### src/rtl/npu_pkg.sv
// Types and default sizes shared by the NPU matrix-multiply datapath.
package npu_pkg;

  typedef enum logic [0:0] {
    ACCUM = 1'b0,
    HOLD  = 1'b1
  } acc_state_e;

  localparam int NPU_BIT_WIDTH = 8;
  localparam int NPU_ACC_WIDTH = 32;
  localparam int NPU_MAX_LEN   = 256;

endpackage

### src/rtl/sat_add_u.sv
// Combinational unsigned saturating adder. The extra carry bit decides
// whether the result clips to all-ones.
module sat_add_u #(
  parameter int A_WIDTH = 32,
  parameter int B_WIDTH = 16
) (
  input  logic [A_WIDTH-1:0] a,
  input  logic [B_WIDTH-1:0] b,
  output logic [A_WIDTH-1:0] sum,
  output logic               overflow
);

  logic [A_WIDTH:0] raw;

  assign raw      = {1'b0, a} + {{(A_WIDTH + 1 - B_WIDTH){1'b0}}, b};
  assign overflow = raw[A_WIDTH];
  assign sum      = overflow ? '1 : raw[A_WIDTH-1:0];

endmodule

### src/rtl/mac_accumulator.sv
// Reduction stage after the product multiplier: sums one dot-product vector
// per result beat with unsigned saturation and a forced cut at MAX_LEN.
//
// state | meaning
// ACCUM | no result pending, accepting product beats
// HOLD  | result registers valid and stable until the consumer takes them
module mac_accumulator
  import npu_pkg::*;
#(
  parameter int BIT_WIDTH  = NPU_BIT_WIDTH,
  parameter int PROD_WIDTH = 2 * BIT_WIDTH,
  parameter int ACC_WIDTH  = NPU_ACC_WIDTH,
  parameter int MAX_LEN    = NPU_MAX_LEN,
  parameter int CNT_W      = $clog2(MAX_LEN) + 1
) (
  input  logic                  clk,
  input  logic                  rst_n,
  input  logic                  clear,
  input  logic                  in_valid,
  output logic                  in_ready,
  input  logic [PROD_WIDTH-1:0] in_product,
  input  logic                  in_last,
  output logic                  out_valid,
  input  logic                  out_ready,
  output logic [ACC_WIDTH-1:0]  out_sum,
  output logic [CNT_W-1:0]      out_count,
  output logic                  out_sat,
  output logic                  out_forced
);

  acc_state_e           state;
  logic [ACC_WIDTH-1:0] acc;
  logic [ACC_WIDTH-1:0] add_a;
  logic [ACC_WIDTH-1:0] add_sum;
  logic                 add_ovf;
  logic [CNT_W-1:0]     cnt;
  logic [CNT_W-1:0]     cnt_next;
  logic                 sat;
  logic                 sat_next;
  logic                 first;
  logic                 accept;
  logic                 at_max;
  logic                 vec_end;

  assign in_ready  = !clear && ((state == ACCUM) || out_ready);
  assign accept    = in_valid && in_ready;
  assign out_valid = (state == HOLD);

  // The accumulator is emptied whenever a vector ends, so an empty count
  // marks the first beat and the stale sum is never added in.
  assign first    = (cnt == '0);
  assign add_a    = first ? '0 : acc;
  assign sat_next = add_ovf || (!first && sat);
  assign cnt_next = first ? CNT_W'(1) : cnt + CNT_W'(1);
  assign at_max   = (cnt_next == CNT_W'(MAX_LEN));
  assign vec_end  = in_last || at_max;

  sat_add_u #(
    .A_WIDTH (ACC_WIDTH),
    .B_WIDTH (PROD_WIDTH)
  ) u_sat_add (
    .a        (add_a),
    .b        (in_product),
    .sum      (add_sum),
    .overflow (add_ovf)
  );

  always_ff @(posedge clk or negedge rst_n) begin
    if (!rst_n) begin
      state      <= ACCUM;
      acc        <= '0;
      cnt        <= '0;
      sat        <= 1'b0;
      out_sum    <= '0;
      out_count  <= '0;
      out_sat    <= 1'b0;
      out_forced <= 1'b0;
    end else if (clear) begin
      state <= ACCUM;
      acc   <= '0;
      cnt   <= '0;
      sat   <= 1'b0;
    end else if (accept) begin
      if (vec_end) begin
        state      <= HOLD;
        out_sum    <= add_sum;
        out_count  <= cnt_next;
        out_sat    <= sat_next;
        out_forced <= at_max && !in_last;
        acc        <= '0;
        cnt        <= '0;
        sat        <= 1'b0;
      end else begin
        // A beat taken in HOLD also consumes the pending result.
        state <= ACCUM;
        acc   <= add_sum;
        cnt   <= cnt_next;
        sat   <= sat_next;
      end
    end else if ((state == HOLD) && out_ready) begin
      state <= ACCUM;
    end
  end

endmodule

### config.mk
export PLATFORM = ihp-sg13g2
export DESIGN_NAME = mac_accumulator
export DESIGN_NICKNAME = d
export VERILOG_FILES = /design/src/rtl/npu_pkg.sv /design/src/rtl/sat_add_u.sv /design/src/rtl/mac_accumulator.sv
export SDC_FILE = /design/constraint.sdc
export NUM_CORES = 1
export LEC_CHECK = 0
export BUFFER_PORTS_ARGS = -buffer_cell sg13g2_buf_2
export CORE_MARGIN = 20
export CORE_UTILIZATION = 60
export DETAILED_ROUTE_END_ITERATION = 10
export PLACE_DENSITY = 0.94
export SLEW_MARGIN = 20
export SYNTH_ARGS = -nofsm -noshare
export SYNTH_HDL_FRONTEND = slang
export SYNTH_SLANG_ARGS = --single-unit
### constraint.sdc
create_clock -name clk -period 2.35 [get_ports clk]
set_input_delay 0.235 -clock clk [delete_from_list [all_inputs] [get_ports clk]]
set_output_delay 0.235 -clock clk [all_outputs]
set_load 0.02 [all_outputs]
### ihp-sg13g2_excerpts/config.mk
# Excerpt of ihp-sg13g2/config.mk
# The design's config.mk overrides what is set with ?=.
export DONT_USE_CELLS += \
sg13g2_lgcp_1 \
sg13g2_sighold \
sg13g2_slgcp_1 \
sg13g2_dfrbp_2
export IO_PLACER_V ?= Metal2
export IO_PLACER_H ?= Metal3
export MIN_ROUTING_LAYER    ?= Metal2
export MAX_ROUTING_LAYER    ?= Metal5
### ihp-sg13g2_excerpts/tech.lef
# Excerpt of ihp-sg13g2/lef/sg13g2_tech.lef
LAYER Metal1
  TYPE ROUTING ;
  DIRECTION HORIZONTAL ;
  PITCH 0.42 ;
  WIDTH 0.16 ;
END Metal1
LAYER Metal2
  TYPE ROUTING ;
  DIRECTION VERTICAL ;
  PITCH 0.48 ;
  WIDTH 0.20 ;
END Metal2
LAYER Metal3
  TYPE ROUTING ;
  DIRECTION HORIZONTAL ;
  PITCH 0.42 ;
  WIDTH 0.20 ;
END Metal3
LAYER Metal4
  TYPE ROUTING ;
  DIRECTION VERTICAL ;
  PITCH 0.48 ;
  WIDTH 0.20 ;
END Metal4
LAYER Metal5
  TYPE ROUTING ;
  DIRECTION HORIZONTAL ;
  PITCH 0.42 ;
  WIDTH 0.20 ;
END Metal5
# Excerpt of ihp-sg13g2/lef/sg13g2_stdcell.lef
SITE CoreSite
  CLASS CORE ;
  SIZE 0.48 BY 3.78 ;
END CoreSite
### ihp-sg13g2_excerpts/setRC.tcl
# Excerpt of ihp-sg13g2/setRC.tcl
# kohm/um and pF/um, for estimates until the routed wires are extracted.
set_layer_rc -layer Metal2 -resistance 2.53519E-03 -capacitance 1.69121E-04
set_layer_rc -layer Metal3 -resistance 1.54329E-03 -capacitance 1.82832E-04
set_layer_rc -layer Metal4 -resistance 6.31424E-04 -capacitance 1.66454E-04
set_layer_rc -layer Metal5 -resistance 6.84051E-04 -capacitance 8.57431E-05
set_wire_rc -signal -resistance 2.07259E-03 -capacitance 1.73072E-04
set_wire_rc -clock -resistance 2.48603E-03 -capacitance 1.44812E-04
### ihp-sg13g2_excerpts/cells.lib
/* Parts of the Liberty data used for synthesis and timing (excerpt, values as in the source).
   Cells: for some kinds of gate, the type with the most total area after synthesis of run 1. Some
   cells of the worst setup path after synthesis of run 1 are included. Some of that path's arcs
   have their delay table, with only the index points near the path's slews and loads. Where several
   tables fit an arc's edges, the slowest sets its delay; tables that set no delay on this path are
   left out. The other tables are samples, cut to their first index points. Everything else is left
   out. */
/* ihp-sg13g2/lib/sg13g2_stdcell_typ_1p20V_25C.lib */
library (sg13g2_stdcell_typ_1p20V_25C) {
  delay_model : table_lookup;
  capacitive_load_unit (1,pf);
  leakage_power_unit : "1pW";
  time_unit : "1ns";
  voltage_unit : "1V";
  nom_temperature : 25;
  nom_voltage : 1.2;
  operating_conditions (sg13g2_stdcell_typ_1p20V_25C) {
    process : 1;
    temperature : 25;
    voltage : 1.2;
  }
  power_lut_template (POWER_7x7ds1) {
    variable_1 : input_transition_time;
    variable_2 : total_output_net_capacitance;
  }
  lu_table_template (TIMING_DELAY_7x7ds1) {
    variable_1 : input_net_transition;
    variable_2 : total_output_net_capacitance;
  }
  power_lut_template (passive_POWER_7x1ds1) {
    variable_1 : input_transition_time;
  }
  cell (sg13g2_a21oi_1) {
    area : 9.072;
    pin (Y) {
      direction : "output";
      function : "!((A1*A2)+B1)";
      timing () {
        related_pin : "A2";
        timing_sense : negative_unate;
        timing_type : combinational;
        cell_fall (TIMING_DELAY_7x7ds1) {
          index_1 ("0.0186, 0.0966, 0.174");
          index_2 ("0.001, 0.0234");
          values ( \
            "0.0437264, 0.138243", \
            "0.0725252, 0.175583", \
            "0.0914559, 0.207923" \
          );
        }
      }
    }
    pin (A1) {
      direction : "input";
      capacitance : 0.00301392;
    }
    pin (A2) {
      direction : "input";
      capacitance : 0.00304949;
    }
    pin (B1) {
      direction : "input";
      capacitance : 0.00287829;
    }
  }
  cell (sg13g2_and4_1) {
    area : 14.5152;
    pin (X) {
      direction : "output";
      function : "(A*B*C*D)";
      timing () {
        related_pin : "C";
        timing_sense : positive_unate;
        timing_type : combinational;
        cell_rise (TIMING_DELAY_7x7ds1) {
          index_1 ("0.0966, 0.174");
          index_2 ("0.001, 0.0234, 0.039");
          values ( \
            "0.163985, 0.247489, 0.292928", \
            "0.185561, 0.270213, 0.315775" \
          );
        }
      }
    }
    pin (A) {
      direction : "input";
      capacitance : 0.00236977;
    }
    pin (B) {
      direction : "input";
      capacitance : 0.00249579;
    }
    pin (C) {
      direction : "input";
      capacitance : 0.00249119;
    }
    pin (D) {
      direction : "input";
      capacitance : 0.00249915;
    }
  }
  cell (sg13g2_buf_8) {
    area : 23.5872;
    pin (X) {
      direction : "output";
      function : "A";
      timing () {
        related_pin : "A";
        timing_sense : positive_unate;
        timing_type : combinational;
        cell_rise (TIMING_DELAY_7x7ds1) {
          index_1 ("0.0186, 0.0966");
          index_2 ("0.001, 0.1872");
          values ( \
            "0.0558704, 0.128711", \
            "0.0936785, 0.167695" \
          );
        }
      }
    }
    pin (A) {
      direction : "input";
      capacitance : 0.00856578;
    }
  }
  cell (sg13g2_dfrbpq_1) {
    area : 48.9888;
    cell_leakage_power : 510.516;
    pin (Q) {
      direction : "output";
      function : "IQ";
    }
    pin (CLK) {
      direction : "input";
      capacitance : 0.00276968;
      internal_power () {
        rise_power (passive_POWER_7x1ds1) {
          index_1 ("0.0186, 0.0966");
          values ( \
            "0.0110468, 0.0106605" \
          );
        }
      }
    }
    pin (D) {
      direction : "input";
      capacitance : 0.00141962;
    }
    pin (RESET_B) {
      direction : "input";
      capacitance : 0.00508666;
    }
    ff (IQ,IQN) {
      clear : "RESET_B'";
      clocked_on : "CLK";
      next_state : "D";
    }
  }
  cell (sg13g2_mux2_1) {
    area : 18.144;
    pin (X) {
      direction : "output";
      function : "(!S*A0)+(S*A1)";
      timing () {
        related_pin : "S";
        timing_sense : negative_unate;
        timing_type : combinational;
        when : "(A0 * !A1)";
        cell_fall (TIMING_DELAY_7x7ds1) {
          index_1 ("0.0186, 0.0966");
          index_2 ("0.001, 0.0234, 0.039");
          values ( \
            "0.138607, 0.204684, 0.240811", \
            "0.171992, 0.237997, 0.274246" \
          );
        }
      }
    }
    pin (A0) {
      direction : "input";
      capacitance : 0.00278055;
    }
    pin (A1) {
      direction : "input";
      capacitance : 0.00288461;
    }
    pin (S) {
      direction : "input";
      capacitance : 0.00505031;
    }
  }
  cell (sg13g2_nand2_1) {
    area : 7.2576;
    cell_leakage_power : 81.2456;
    pin (Y) {
      direction : "output";
      function : "!(A*B)";
    }
    pin (A) {
      direction : "input";
      capacitance : 0.00288593;
    }
    pin (B) {
      direction : "input";
      capacitance : 0.00297812;
    }
  }
  cell (sg13g2_o21ai_1) {
    area : 9.072;
    cell_leakage_power : 126.64;
    pin (Y) {
      direction : "output";
      function : "!((A1+A2)*B1)";
      internal_power () {
        related_pin : "B1";
        rise_power (POWER_7x7ds1) {
          index_1 ("0.0186, 0.0966");
          index_2 ("0.001, 0.0234");
          values ( \
            "0.00172614, 0.00224959", \
            "0.00156982, 0.00200902" \
          );
        }
      }
    }
    pin (A1) {
      direction : "input";
      capacitance : 0.00337155;
    }
    pin (A2) {
      direction : "input";
      capacitance : 0.0033406;
    }
    pin (B1) {
      direction : "input";
      capacitance : 0.00320963;
    }
  }
  cell (sg13g2_or4_1) {
    area : 14.5152;
    pin (X) {
      direction : "output";
      function : "(A+B+C+D)";
      timing () {
        related_pin : "C";
        timing_sense : positive_unate;
        timing_type : combinational;
        cell_fall (TIMING_DELAY_7x7ds1) {
          index_1 ("0.0186, 0.0966, 0.174");
          index_2 ("0.001, 0.0234, 0.039");
          values ( \
            "0.166238, 0.252877, 0.294672", \
            "0.191865, 0.279143, 0.320768", \
            "0.213231, 0.301363, 0.343039" \
          );
        }
      }
    }
    pin (A) {
      direction : "input";
      capacitance : 0.00258785;
    }
    pin (B) {
      direction : "input";
      capacitance : 0.00249715;
    }
    pin (C) {
      direction : "input";
      capacitance : 0.00246439;
    }
    pin (D) {
      direction : "input";
      capacitance : 0.00238229;
    }
  }
}
* The excerpt's cells in the synthesized netlist of run 1 *
instances and area
  cell                           number  total area (um^2)
  dfrbpq_1                       86      4,213.0
  o21ai_1                        104     943.5
  nand2_1                        96      696.7
  a21oi_1                        45      408.2
  buf_8                          7       165.1
  mux2_1                         5       90.7
  and4_1                         4       58.1
  or4_1                          1       14.5
  types not in the excerpt (26)  362     3,553.5
  total                          710     10,143.4

* Cell delays on the worst setup path before layout of run 1 *
Ideal clock, no wire load.

start of the path
  path kind = input-to-reg
  arrival at the input port = 0.2350 ns

arcs
  cell      arc      edges         input transition (ns)  fanout  output load (pF)  arc delay (ns)  output arrival (ns)
  buf_8     A to X   rise to rise  0.0000                 6       0.0216            0.0549          0.2899
  a21oi_1   A2 to Y  rise to fall  0.0234                 1       0.0032            0.0546          0.3445
  o21ai_1   A2 to Y  fall to rise  0.0481                 4       0.0145            0.1660          0.5106
  a221oi_1  B2 to Y  rise to fall  0.1783                 3       0.0082            0.1383          0.6488
  or4_1     C to X   fall to fall  0.1016                 3       0.0086            0.2229          0.8718
  a21o_1    A1 to X  fall to fall  0.0601                 4       0.0114            0.1377          1.0094
  a21o_1    A1 to X  fall to fall  0.0523                 1       0.0026            0.1094          1.1188
  buf_2     A to X   fall to fall  0.0269                 5       0.0200            0.0905          1.2093
  a21oi_2   A1 to Y  fall to rise  0.0434                 7       0.0246            0.1218          1.3311
  and4_1    C to X   rise to rise  0.1387                 3       0.0109            0.2129          1.5440
  mux2_1    S to X   rise to fall  0.0698                 1       0.0032            0.1669          1.7109
  o21ai_1   A2 to Y  fall to rise  0.0360                 1       0.0014            0.0679          1.7788

end of the path
  arrival time = 1.7788 ns
  required time = 2.2231 ns
  setup slack = 0.4442 ns

==> results of run 1 <==
## power by group through the flow
stage          sequential (mW)  clock (mW)  combinational [mW]
6_report                  2.12       0.934               0.382
5_1_grt                   2.13       0.993               0.417
4_1_cts                   2.12       0.941               0.375
3_5_place_dp              2.15           0               0.372
3_3_place_gp              2.14           0               0.359
2_1_floorplan             2.18           0               0.182
## timing repair
| item | CTS | global route |
|---|---|---|
| hold endpoints to repair | 0 | 0 |
| setup endpoints to repair | 0 | 58 |
| gates resized for setup | 0 | 5 |
| setup buffers | 0 | 9 |
## worst max-delay path: stages, from the launching register on
cell and delay [ps]:
dfrbpq_1 250, nor4_2 160, nand3_1 150, buf_4 130, buf_2 110, buf_1 80
o21ai_1 80, a22oi_1 200, and2_1 130, a22oi_1 140, buf_1 160, a21oi_2 140
buf_1 130, nand2b_1 90, a21o_1 130, a22oi_1 80
## kinds of logic (layout without fill, tap and decap cells)
| group | count (synthesis) | after routing |
|---|---|---|
| DFF | 86 | 86 |
| AOI/OAI and AO/OA | 219 | 219 |
| and+or+nand+nor | 258 | 258 |
| xor gates and xnor gates | 43 | 43 |
| muxes | 5 | 5 |
| buffers and inverters | 99 | 219 |
## worst max-delay path by stage
| stage | cells after the start | to | startpoint | slack (ps) |
|---|---|---|---|---|
| 2_1_floorplan | 12 | out_sum[30]$_DFFE_PN0P_ | in_product[0] | 440 |
| 3_5_place_dp | 11 | out_sum[29]$_DFFE_PN0P_ | cnt[5]$_DFFE_PN0P_ | 40 |
| 3_3_place_gp | 12 | out_sum[18]$_DFFE_PN0P_ | cnt[6]$_DFFE_PN0P_ | 160 |
| 6_report | 15 | out_sum[21]$_DFFE_PN0P_ | cnt[5]$_DFFE_PN0P_ | 50 |
| 4_1_cts | 11 | out_sum[29]$_DFFE_PN0P_ | cnt[5]$_DFFE_PN0P_ | 40 |
| 5_1_grt | 15 | out_sum[21]$_DFFE_PN0P_ | cnt[5]$_DFFE_PN0P_ | -70 |
## state kept, by name, summed over array words and instances, names as in the netlist
register    flops
out_sat         1
cnt             9
out_sum        32
out_valid       1
sat             1
acc            32
out_forced      1
out_count       9
## layer usage
metal / part of all wire [%] / GRT usage, % / vias to the layer above
Metal5: 0.48 / 0 / -
Metal2: 49 / 28.4 / 2703
Metal3: 41 / 14.7 / 390
Metal1: - / - / 2738
Metal4: 9.7 / 0.731 / 14
## final cells by class
type / instances / area (um2)
fillers: 715 / 4870
multi-input cells: 525 / 5140
clock buffers: 17 / 392
flip-flops and latches: 86 / 4210
clock inverters: 10 / 54.4
inverters: 38 / 207
repair buffers: 154 / 1290
## metrics by stage
stage,cell area [um2],std cells
after detailed placement,10800,794
after global routing,11300,830
after global placement,10800,794
after CTS,11200,821
after floorplan,10100,710
final,11300,830
## synth_stat cells, drive strengths merged (11+ instances only)
cell type	instances
o21ai	104
nand2	97
nor2	49
buf	61
a221oi	17
and2	22
dfrbpq	86
nand3	23
xnor2	25
xor2	18
nor3	19
nand2b	11
a21oi	47
inv	38
a22oi	24
a21o	27
==> reports/qor.csv, run 1 <==
metric,value,unit
cts_hold_buf,0,
grt_antenna_before_repair,0,
first_pass_iters,4,
critPathRequiredTime,2550,ps
finalSetupViolCount,0,
min_from,clear,
place_ws,36.1,ps
synth_compound_area_share,22.0,%
grt_max_degree,17,
relSlewSlack,83.2,%
vias,5845,
finalHoldWorstSlack,51.8,ps
synth_top_area_cell,dfrbpq_1,
drt_iter0_markers,571,
core-area,16200,um2
place_hpwl,16900,um
die-width,170,um
cp-end-kind,flop,
reg2reg_from,cnt[5]$_DFFE_PN0P_,
syn_inst,710,
synth_fp_nets,732,
n_antenna_cell,0,
synth_top_flop_cell,dfrbpq_1,
seq_area_frac_synth,41.5,%
wl_metal3,9220,um
grt_pass1_vias,5333,
critPathKind,reg -> reg,
routed_wl,22800,um
timing.final.crit_share,97.7,%
die_h,170,um
leakagePower,382,nW
area_growth,11.4,%
clock_sinks,86,
gr-total-overflow,0,
synthSimpleGateAreaFrac,21.6,%
final_core_util,69.9,%
intPower,2.75,mW
grt_pass1_wl,35400,um
rr_endpoint,out_sum[21]$_DFFE_PN0P_,
clockBufferDepth,2,
arrival,2500,ps
violations,max-fanout violations,
syn_area_per_cell,14.3,um2
seq_power_share,61.8,%
synth-xor-area-share,6.15,%
synth_seq_cells,86,
io_pins,67,
synth_comb_area_leader,compound AO/OA/AOI/OAI gates,
reg2reg_depth,15,
muxShareOfSynthArea,0.894,%
holdPathEnd,cnt[0]$_DFFE_PN0P_,
vias_per_cell,7.04,
final_nets,844,
worst_pin_slew,421,ps
pwr-share-clk,27.2,%
route.metal4.wl,2200,um
cp_max_fo,8,
wl_per_cell,27.4,um
yosysTopAreaCellShare,41.5,%
drt.antenna.violating_nets,0,
combPwrFrac,11.1,%
drv_slew,0,
powerDensity,304,nW/um2
hold_path.class,in -> reg,
yosys-top-cells-area,"dfrbpq_1, o21ai_1, nand2_1",
nWellTaps,0,
drv_fanout,1,
ir_worst_vdd,0.00588,V
cts_tree,done,
path_clk_slew,40,ps
setup-tns-final,0,ps
final_common_cell,o21ai_1,
final_cell_mix,"o21ai_1, nand2_1, dfrbpq_1, buf_2, buf_1",
power,3.44,mW
start_util,62.7,%
clk_root_buffer_cell,buf_4,
fin_skew,6.19,ps
synth_area,10100,um2
cts.htree.levels,4,
numCtsBuffers,17,
fp.dieArea,28900,um2
max_clock_freq,435,MHz
sw_frac_of_total,20.1,%
whs_path_depth,2,
yosysUniqueCellTypes,34,
hold_violations,0,
layout_min_cycle_time,2300,ps
port_buffers,66,
drive_above_1_share,12.8,%
setup_slack,53.0,ps
grt_util_all_layers,10.5,%
rows,33,
status,finished with violations,
clock_latency,340,ps
metal2_length,11200,um
place_congestion,0.502,
startpoint_type,flop,
switching_power,691,uW
yosysWarnings,1,
rrSetupSlack,50,ps
drcViolationCount,0,
drv_cap,0,
No activity file was read; power rests on OpenSTA's default activity.
==> run 2, diff against run 1 <==
--- a/config.mk
+++ b/config.mk
@@ -9,7 +9,7 @@
 export CORE_MARGIN = 20
 export CORE_UTILIZATION = 60
 export DETAILED_ROUTE_END_ITERATION = 10
-export PLACE_DENSITY = 0.94
+export PLACE_DENSITY = 0.83
 export SLEW_MARGIN = 20
 export SYNTH_ARGS = -nofsm -noshare
 export SYNTH_HDL_FRONTEND = slang
==> run 2 against run 1 <==
  * The run still ends with max-fanout violations unresolved
  * Clock power is 2% lower
  * Critical path type unchanged
  * Clock skew is 1.6 ps lower
  * Cell area hardly changed
  * Sequential power hardly changed
  * Combinational power is 2% lower
  * Routed wire length is 3.2% lower
  * Largest power group unchanged
==> reports/qor.csv, run 2 (synthesis gave the netlist of run 1 again) <==
metric,value,unit,change
switching_power,673,uW,was 691 uW
cts_hold_buf,0,,unchanged
drt_iter0_markers,465,,was 571
first_pass_iters,5,,was 4
dpl_cell_area,10700,um2,was 10800 um2
multi_input_comb_area,5150,um2,was 5140 um2
final_common_cell,o21ai_1,,unchanged
crit_chain,nor4_2 -> and3_1 -> buf_4 -> buf_1 -> or4_1 -> a21oi_1 -> o21ai_1 -> a221oi_1 -> nor3_1 -> nor3_1 -> a221oi_1,,was nor4_2 -> nand3_1 -> buf_4 -> buf_2 -> buf_1 -> o21ai_1 -> a22oi_1 -> and2_1 -> a22oi_1 -> buf_1 -> a21oi_2 -> buf_1 -> nand2b_1 -> a21o_1 -> a22oi_1
layout_min_cycle_time,2250,ps,was 2300 ps
start_util,62.7,%,unchanged
ir_worst_vdd,0.00420,V,was 0.00588 V
startpoint_type,flop,,unchanged
port_buffers,66,,unchanged
powerDensity,303,nW/um2,was 304 nW/um2
worst_pin_slew,597,ps,was 421 ps
grt_busiest_layer,Metal2,,unchanged
seq_power_share,62.1,%,was 61.8%
cp-endpoint,out_sum[14]$_DFFE_PN0P_,,was out_sum[21]$_DFFE_PN0P_
wl_per_cell,26.5,um,was 27.4 um
timing.final.crit_share,95.8,%,was 97.7%
vias,5710,,was 5845
drv_slew,0,,unchanged
max_clock_freq,444,MHz,was 435 MHz
numCtsBuffers,17,,unchanged
status,finished with violations,,unchanged
cts.htree.levels,4,,unchanged
place_congestion,0.501,,was 0.502
cts_tree,done,,unchanged
hold_path.class,in -> reg,,unchanged
top_regs,"acc x32, out_sum x32",,unchanged
vias_per_cell,6.88,,was 7.04
io_pins,67,,unchanged
nFillCells,768,,was 715
grt_antenna_before_repair,0,,unchanged
rr_endpoint,out_sum[14]$_DFFE_PN0P_,,was out_sum[21]$_DFFE_PN0P_
nWellTaps,0,,unchanged
reg2reg_from,cnt[5]$_DFFE_PN0P_,,unchanged
leakagePower,371,nW,was 382 nW
relSlewSlack,76.2,%,was 83.2%
die-width,170,um,unchanged
fp.dieArea,28900,um2,unchanged
grt_pass1_wl,33900,um,was 35400 um
register_area,4210,um2,unchanged
clk_root_buffer_cell,buf_4,,unchanged
sw_frac_of_total,19.7,%,was 20.1%
critPathRequiredTime,2530,ps,was 2550 ps
clock_sinks,86,,unchanged
grt_use_metal3,15.0,%,was 14.7%
gr-total-overflow,0,,unchanged
final_cells,830,,unchanged
drv_cap,0,,unchanged
clockBufferDepth,2,,unchanged
intPower,2.75,mW,about the same
finalSetupViolCount,0,,unchanged
grt_pass1_vias,5215,,was 5333
use_metal4,0,%,was 0.731%
arrival,2440,ps,was 2500 ps
pwr-share-clk,26.9,%,was 27.2%
grt_util_all_layers,10.1,%,was 10.5%
reg2reg_depth,11,,was 15
slowest_stage,and3_1,,was dfrbpq_1
critPathMaxStageDelay,270,ps,was 250 ps
area_growth,11.3,%,was 11.4%
combPwrFrac,11.0,%,was 11.1%
final_nets,844,,unchanged
cp_max_fo,8,,unchanged
crit_start,cnt[5]$_DFFE_PN0P_,,unchanged
final_cell_mix,"o21ai_1, nand2_1, dfrbpq_1, buf_2, buf_1",,unchanged
cp-end-kind,flop,,unchanged
die_h,170,um,unchanged
setup_slack,98.0,ps,was 53.0 ps
grt_use_metal2,26.6,%,was 28.4%
critPathKind,reg -> reg,,unchanged
place_hpwl,16800,um,was 16900 um
drive_above_1_share,12.9,%,was 12.8%
n_antenna_cell,0,,unchanged
setup-tns-final,0,ps,unchanged
rsz0062_at_grt,false,,
post-place-cells,794,,unchanged
grt_max_degree,17,,unchanged
place_ws,58.9,ps,was 36.1 ps
hold_violations,0,,unchanged
rrSetupSlack,100,ps,was 50 ps
stdcell_area,11300,um2,about the same
clock_latency,330,ps,was 340 ps
routed_wl,22000,um,was 22800 um
drv_fanout,1,,unchanged
violations,max-fanout violations,,unchanged
power,3.42,mW,was 3.44 mW
fin_skew,4.56,ps,was 6.19 ps
drcViolationCount,0,,unchanged
rows,33,,unchanged
path_clk_slew,40,ps,about the same
drt.antenna.violating_nets,0,,unchanged
core-area,16200,um2,unchanged
## run 2: worst max-delay path: cells and delay by family, from the launching register on
family	cells	cell delay (ps)
AO/OA/AOI/OAI	4	620
buffers and inverters	2	310
flip-flops	1	240
AND/OR/NAND/NOR	5	930
## run 2: timing repair
item	CTS	global route
endpoints found under the hold margin	0	0
resized for setup	0	10
setup endpoints to repair	0	52
setup buffers	0	9
## run 2: per-layer routing
| metal | share of wire, % | wire (um) |
|---|---|---|
| Metal3 | 42 | 9300 |
| Metal4 | 6.6 | 1460 |
| Metal5 | 0.44 | 96 |
| Metal2 | 51 | 11200 |
## run 2: power groups by stage
stage	sequential (mW)	combinational (mW)	clock, mW
after floorplan	2.18	0.182	0
after global placement	2.14	0.359	0
after detailed placement	2.15	0.370	0
after CTS	2.13	0.374	0.933
after global routing	2.13	0.411	0.978
final	2.13	0.376	0.919
## run 2: layout make-up
type                       count  share of cell area [%]
inverter                      38                    1.83
sequential                    86                    37.3
multi-input combinational    525                    45.6
clock inverter                10                   0.482
timing repair buffer         154                    11.3
clock buffer                  17                    3.47
## run 2: stage by stage
| stage | util, % | hold WS (ps) |
|---|---|---|
| finish | 69.8 | 62.1 |
| global route | 69.8 | 40.5 |
| CTS | 69.2 | 45.8 |
| detailed placement | 66.4 | 276 |
| floorplan | - | 273 |
| global placement | 66.4 | 270 |
## run 2: worst min path at each step
| stage | to | slack [ps] | cells after the start | startpoint |
|---|---|---|---|---|
| final | cnt[0]$_DFFE_PN0P_ | 60 | 2 | clear |
| after global placement | out_count[1]$_DFFE_PN0P_ | 270 | 2 | out_count[1]$_DFFE_PN0P_ |
| after CTS | cnt[0]$_DFFE_PN0P_ | 50 | 2 | clear |
| after floorplan | sat$_DFFE_PN0P_ | 270 | 2 | sat$_DFFE_PN0P_ |
| after detailed placement | out_count[3]$_DFFE_PN0P_ | 280 | 2 | out_count[3]$_DFFE_PN0P_ |
| after global routing | cnt[0]$_DFFE_PN0P_ | 40 | 2 | clear |
==> run 3, diff against run 2 <==
--- a/config.mk
+++ b/config.mk
@@ -9,6 +9,7 @@
 export CORE_MARGIN = 20
 export CORE_UTILIZATION = 60
 export DETAILED_ROUTE_END_ITERATION = 10
+export MAX_ROUTING_LAYER = Metal4
 export PLACE_DENSITY = 0.83
 export SLEW_MARGIN = 20
 export SYNTH_ARGS = -nofsm -noshare
==> constraint.sdc (replaced) <==
create_clock -name clk -period 2.3 [get_ports clk]
set_input_delay 0.23 -clock clk [delete_from_list [all_inputs] [get_ports clk]]
set_output_delay 0.23 -clock clk [all_outputs]
set_load 0.02 [all_outputs]
==> run 3 against run 2 <==
  * The run still ends with max-fanout violations unresolved
  * Hold slack worse by 14 ps
  * Cell count down 0.24%
  * First-iteration DRC count fell by 12%
  * Largest cell class unchanged
  * Sequential power rose by 2%
  * Critical endpoint is now out_sum[21]$_DFFE_PN0P_
==> reports/qor.csv, run 3 (synthesis gave the netlist of run 1 again) <==
metric,value,unit,change
status,finished with violations,,unchanged
violations,max-fanout violations,,unchanged
top_regs,"acc x32, out_sum x32",,unchanged
fin_skew,10.2,ps,was 4.56 ps
die_h,170,um,unchanged
hold_path.class,in -> reg,,unchanged
drt_iter0_markers,410,,was 465
metal2_length,11000,um,was 11200 um
cp_max_fo,8,,unchanged
cts_tree,done,,unchanged
worst_pin_slew,418,ps,was 597 ps
area_growth,10.9,%,was 11.3%
timing.final.crit_share,95.1,%,was 95.8%
leakagePower,366,nW,was 371 nW
final_nets,842,,was 844
relSlewSlack,83.3,%,was 76.2%
clockBufferDepth,2,,unchanged
vias_per_cell,6.65,,was 6.88
drt.antenna.violating_nets,0,,unchanged
cts_hold_buf,0,,unchanged
routed_wl,21300,um,was 22000 um
max_clock_freq,457,MHz,was 444 MHz
place_hpwl,16700,um,was 16800 um
drv_slew,0,,unchanged
dpl_cell_area,10800,um2,was 10700 um2
rsz0062_at_grt,false,,unchanged
vias,5510,,was 5710
critPathRequiredTime,2500,ps,was 2530 ps
powerDensity,311,nW/um2,was 303 nW/um2
grt_pass1_vias,5296,,was 5215
wl_metal3,9350,um,was 9300 um
rows,33,,unchanged
drcViolationCount,0,,unchanged
grt_pass1_wl,34100,um,was 33900 um
clock_latency,340,ps,was 330 ps
gr-total-overflow,0,,unchanged
core-area,16200,um2,unchanged
grt_antenna_before_repair,0,,unchanged
startpoint_type,flop,,unchanged
numCtsBuffers,17,,unchanged
final_cell_mix,"o21ai_1, nand2_1, dfrbpq_1, buf_1, buf_2",,"was o21ai_1, nand2_1, dfrbpq_1, buf_2, buf_1"
n_antenna_cell,0,,unchanged
drv_fanout,1,,unchanged
path_clk_slew,30,ps,was 40 ps
cp-end-kind,flop,,unchanged
arrival,2390,ps,was 2440 ps
port_buffers,66,,unchanged
fp.dieArea,28900,um2,unchanged
critPathKind,reg -> reg,,unchanged
clock_sinks,86,,unchanged
io_pins,67,,unchanged
nFillCells,798,,was 768
drv_cap,0,,unchanged
start_util,62.7,%,unchanged
layout_min_cycle_time,2190,ps,was 2250 ps
finalSetupViolCount,0,,unchanged
first_pass_iters,4,,was 5
nWellTaps,0,,unchanged
place_congestion,0.603,,was 0.501
hold_violations,0,,unchanged
setup-tns-final,0,ps,unchanged
final_common_cell,o21ai_1,,unchanged
reg2reg_depth,13,,was 11
clk_root_buffer_cell,buf_4,,unchanged
cts.htree.levels,4,,unchanged
top_layer,Metal4,,was Metal5
grt_util_all_layers,13.9,%,was 10.1%
wl_per_cell,25.8,um,was 26.5 um
drive_above_1_share,12.0,%,was 12.9%
ir_worst_vdd,0.00670,V,was 0.00420 V
die-width,170,um,unchanged
route.metal4.wl,988,um,was 1460 um
whs_path_depth,2,,unchanged
stdcell_area,11200,um2,was 11300 um2
grt_max_degree,17,,unchanged
## run 3: changes by cell type in the layout (fill, tap and decap cells not counted), sizes merged
cell  change
buf       -2
## run 3: area by class of cell
type	instances	area [um2]	area share, %
Clock buffer	17	392	3.48
Timing Repair Buffer	152	1240	11.0
Sequential cell	86	4210	37.5
Inverter	38	207	1.84
Clock inverter	10	54.4	0.484
Multi-Input combinational cell	525	5140	45.7
## run 3: path summary, 6_finish.rpt
check,start,endpoint,slack [ps]
hold reg to reg,out_sum[8]$_DFFE_PN0P_,out_sum[8]$_DFFE_PN0P_,280
max in group asynchronous,rst_n,acc[8]$_DFFE_PN0P_,1430
setup reg to reg,cnt[6]$_DFFE_PN0P_,out_sum[21]$_DFFE_PN0P_,110
min in group asynchronous,rst_n,acc[29]$_DFFE_PN0P_,120
setup / recovery,cnt[6]$_DFFE_PN0P_,out_sum[21]$_DFFE_PN0P_,110
hold / removal,clear,cnt[0]$_DFFE_PN0P_,50
## run 3: critical path, cell delays in order (launching register included)
cell and delay [ps]:
dfrbpq_1 230, nor4_2 170, nand3_1 200, buf_1 130
a21o_1 130, a221oi_1 190, nand3_1 130, a21o_1 150
buf_1 120, a21oi_2 170, buf_1 140, nand2b_1 90
a21o_1 120, a22oi_1 80
## run 3: report_power, final
part           internal [mW]  switching (mW)  total [mW]
clock                  0.538           0.403       0.941
sequential              2.13          0.0426        2.17
combinational          0.137           0.245       0.382
total                   2.81           0.690        3.50
## run 3: what timing repair did
action,4_1_cts,5_1_grt
resized for setup,0,5
setup endpoints to repair,0,33
setup buffers,0,4
## run 3: through the flow
stage	setup WS (ps)	hold WS (ps)	util, %	std cells	power, mW
2_1_floorplan	399	273	-	710	2.41
3_3_place_gp	155	270	66.5	797	2.56
3_5_place_dp	104	276	66.5	797	2.57
4_1_cts	80.8	36.6	69.3	824	3.50
5_1_grt	2.97	17.4	69.6	828	3.61
6_report	113	47.8	69.6	828	3.50
## run 3: layer usage
metal / track usage, % / vias to the layer above
Metal5: - / -
Metal4: 0 / 0
Metal3: 15.5 / 229
Metal2: 25.7 / 2550
Metal1: - / 2731
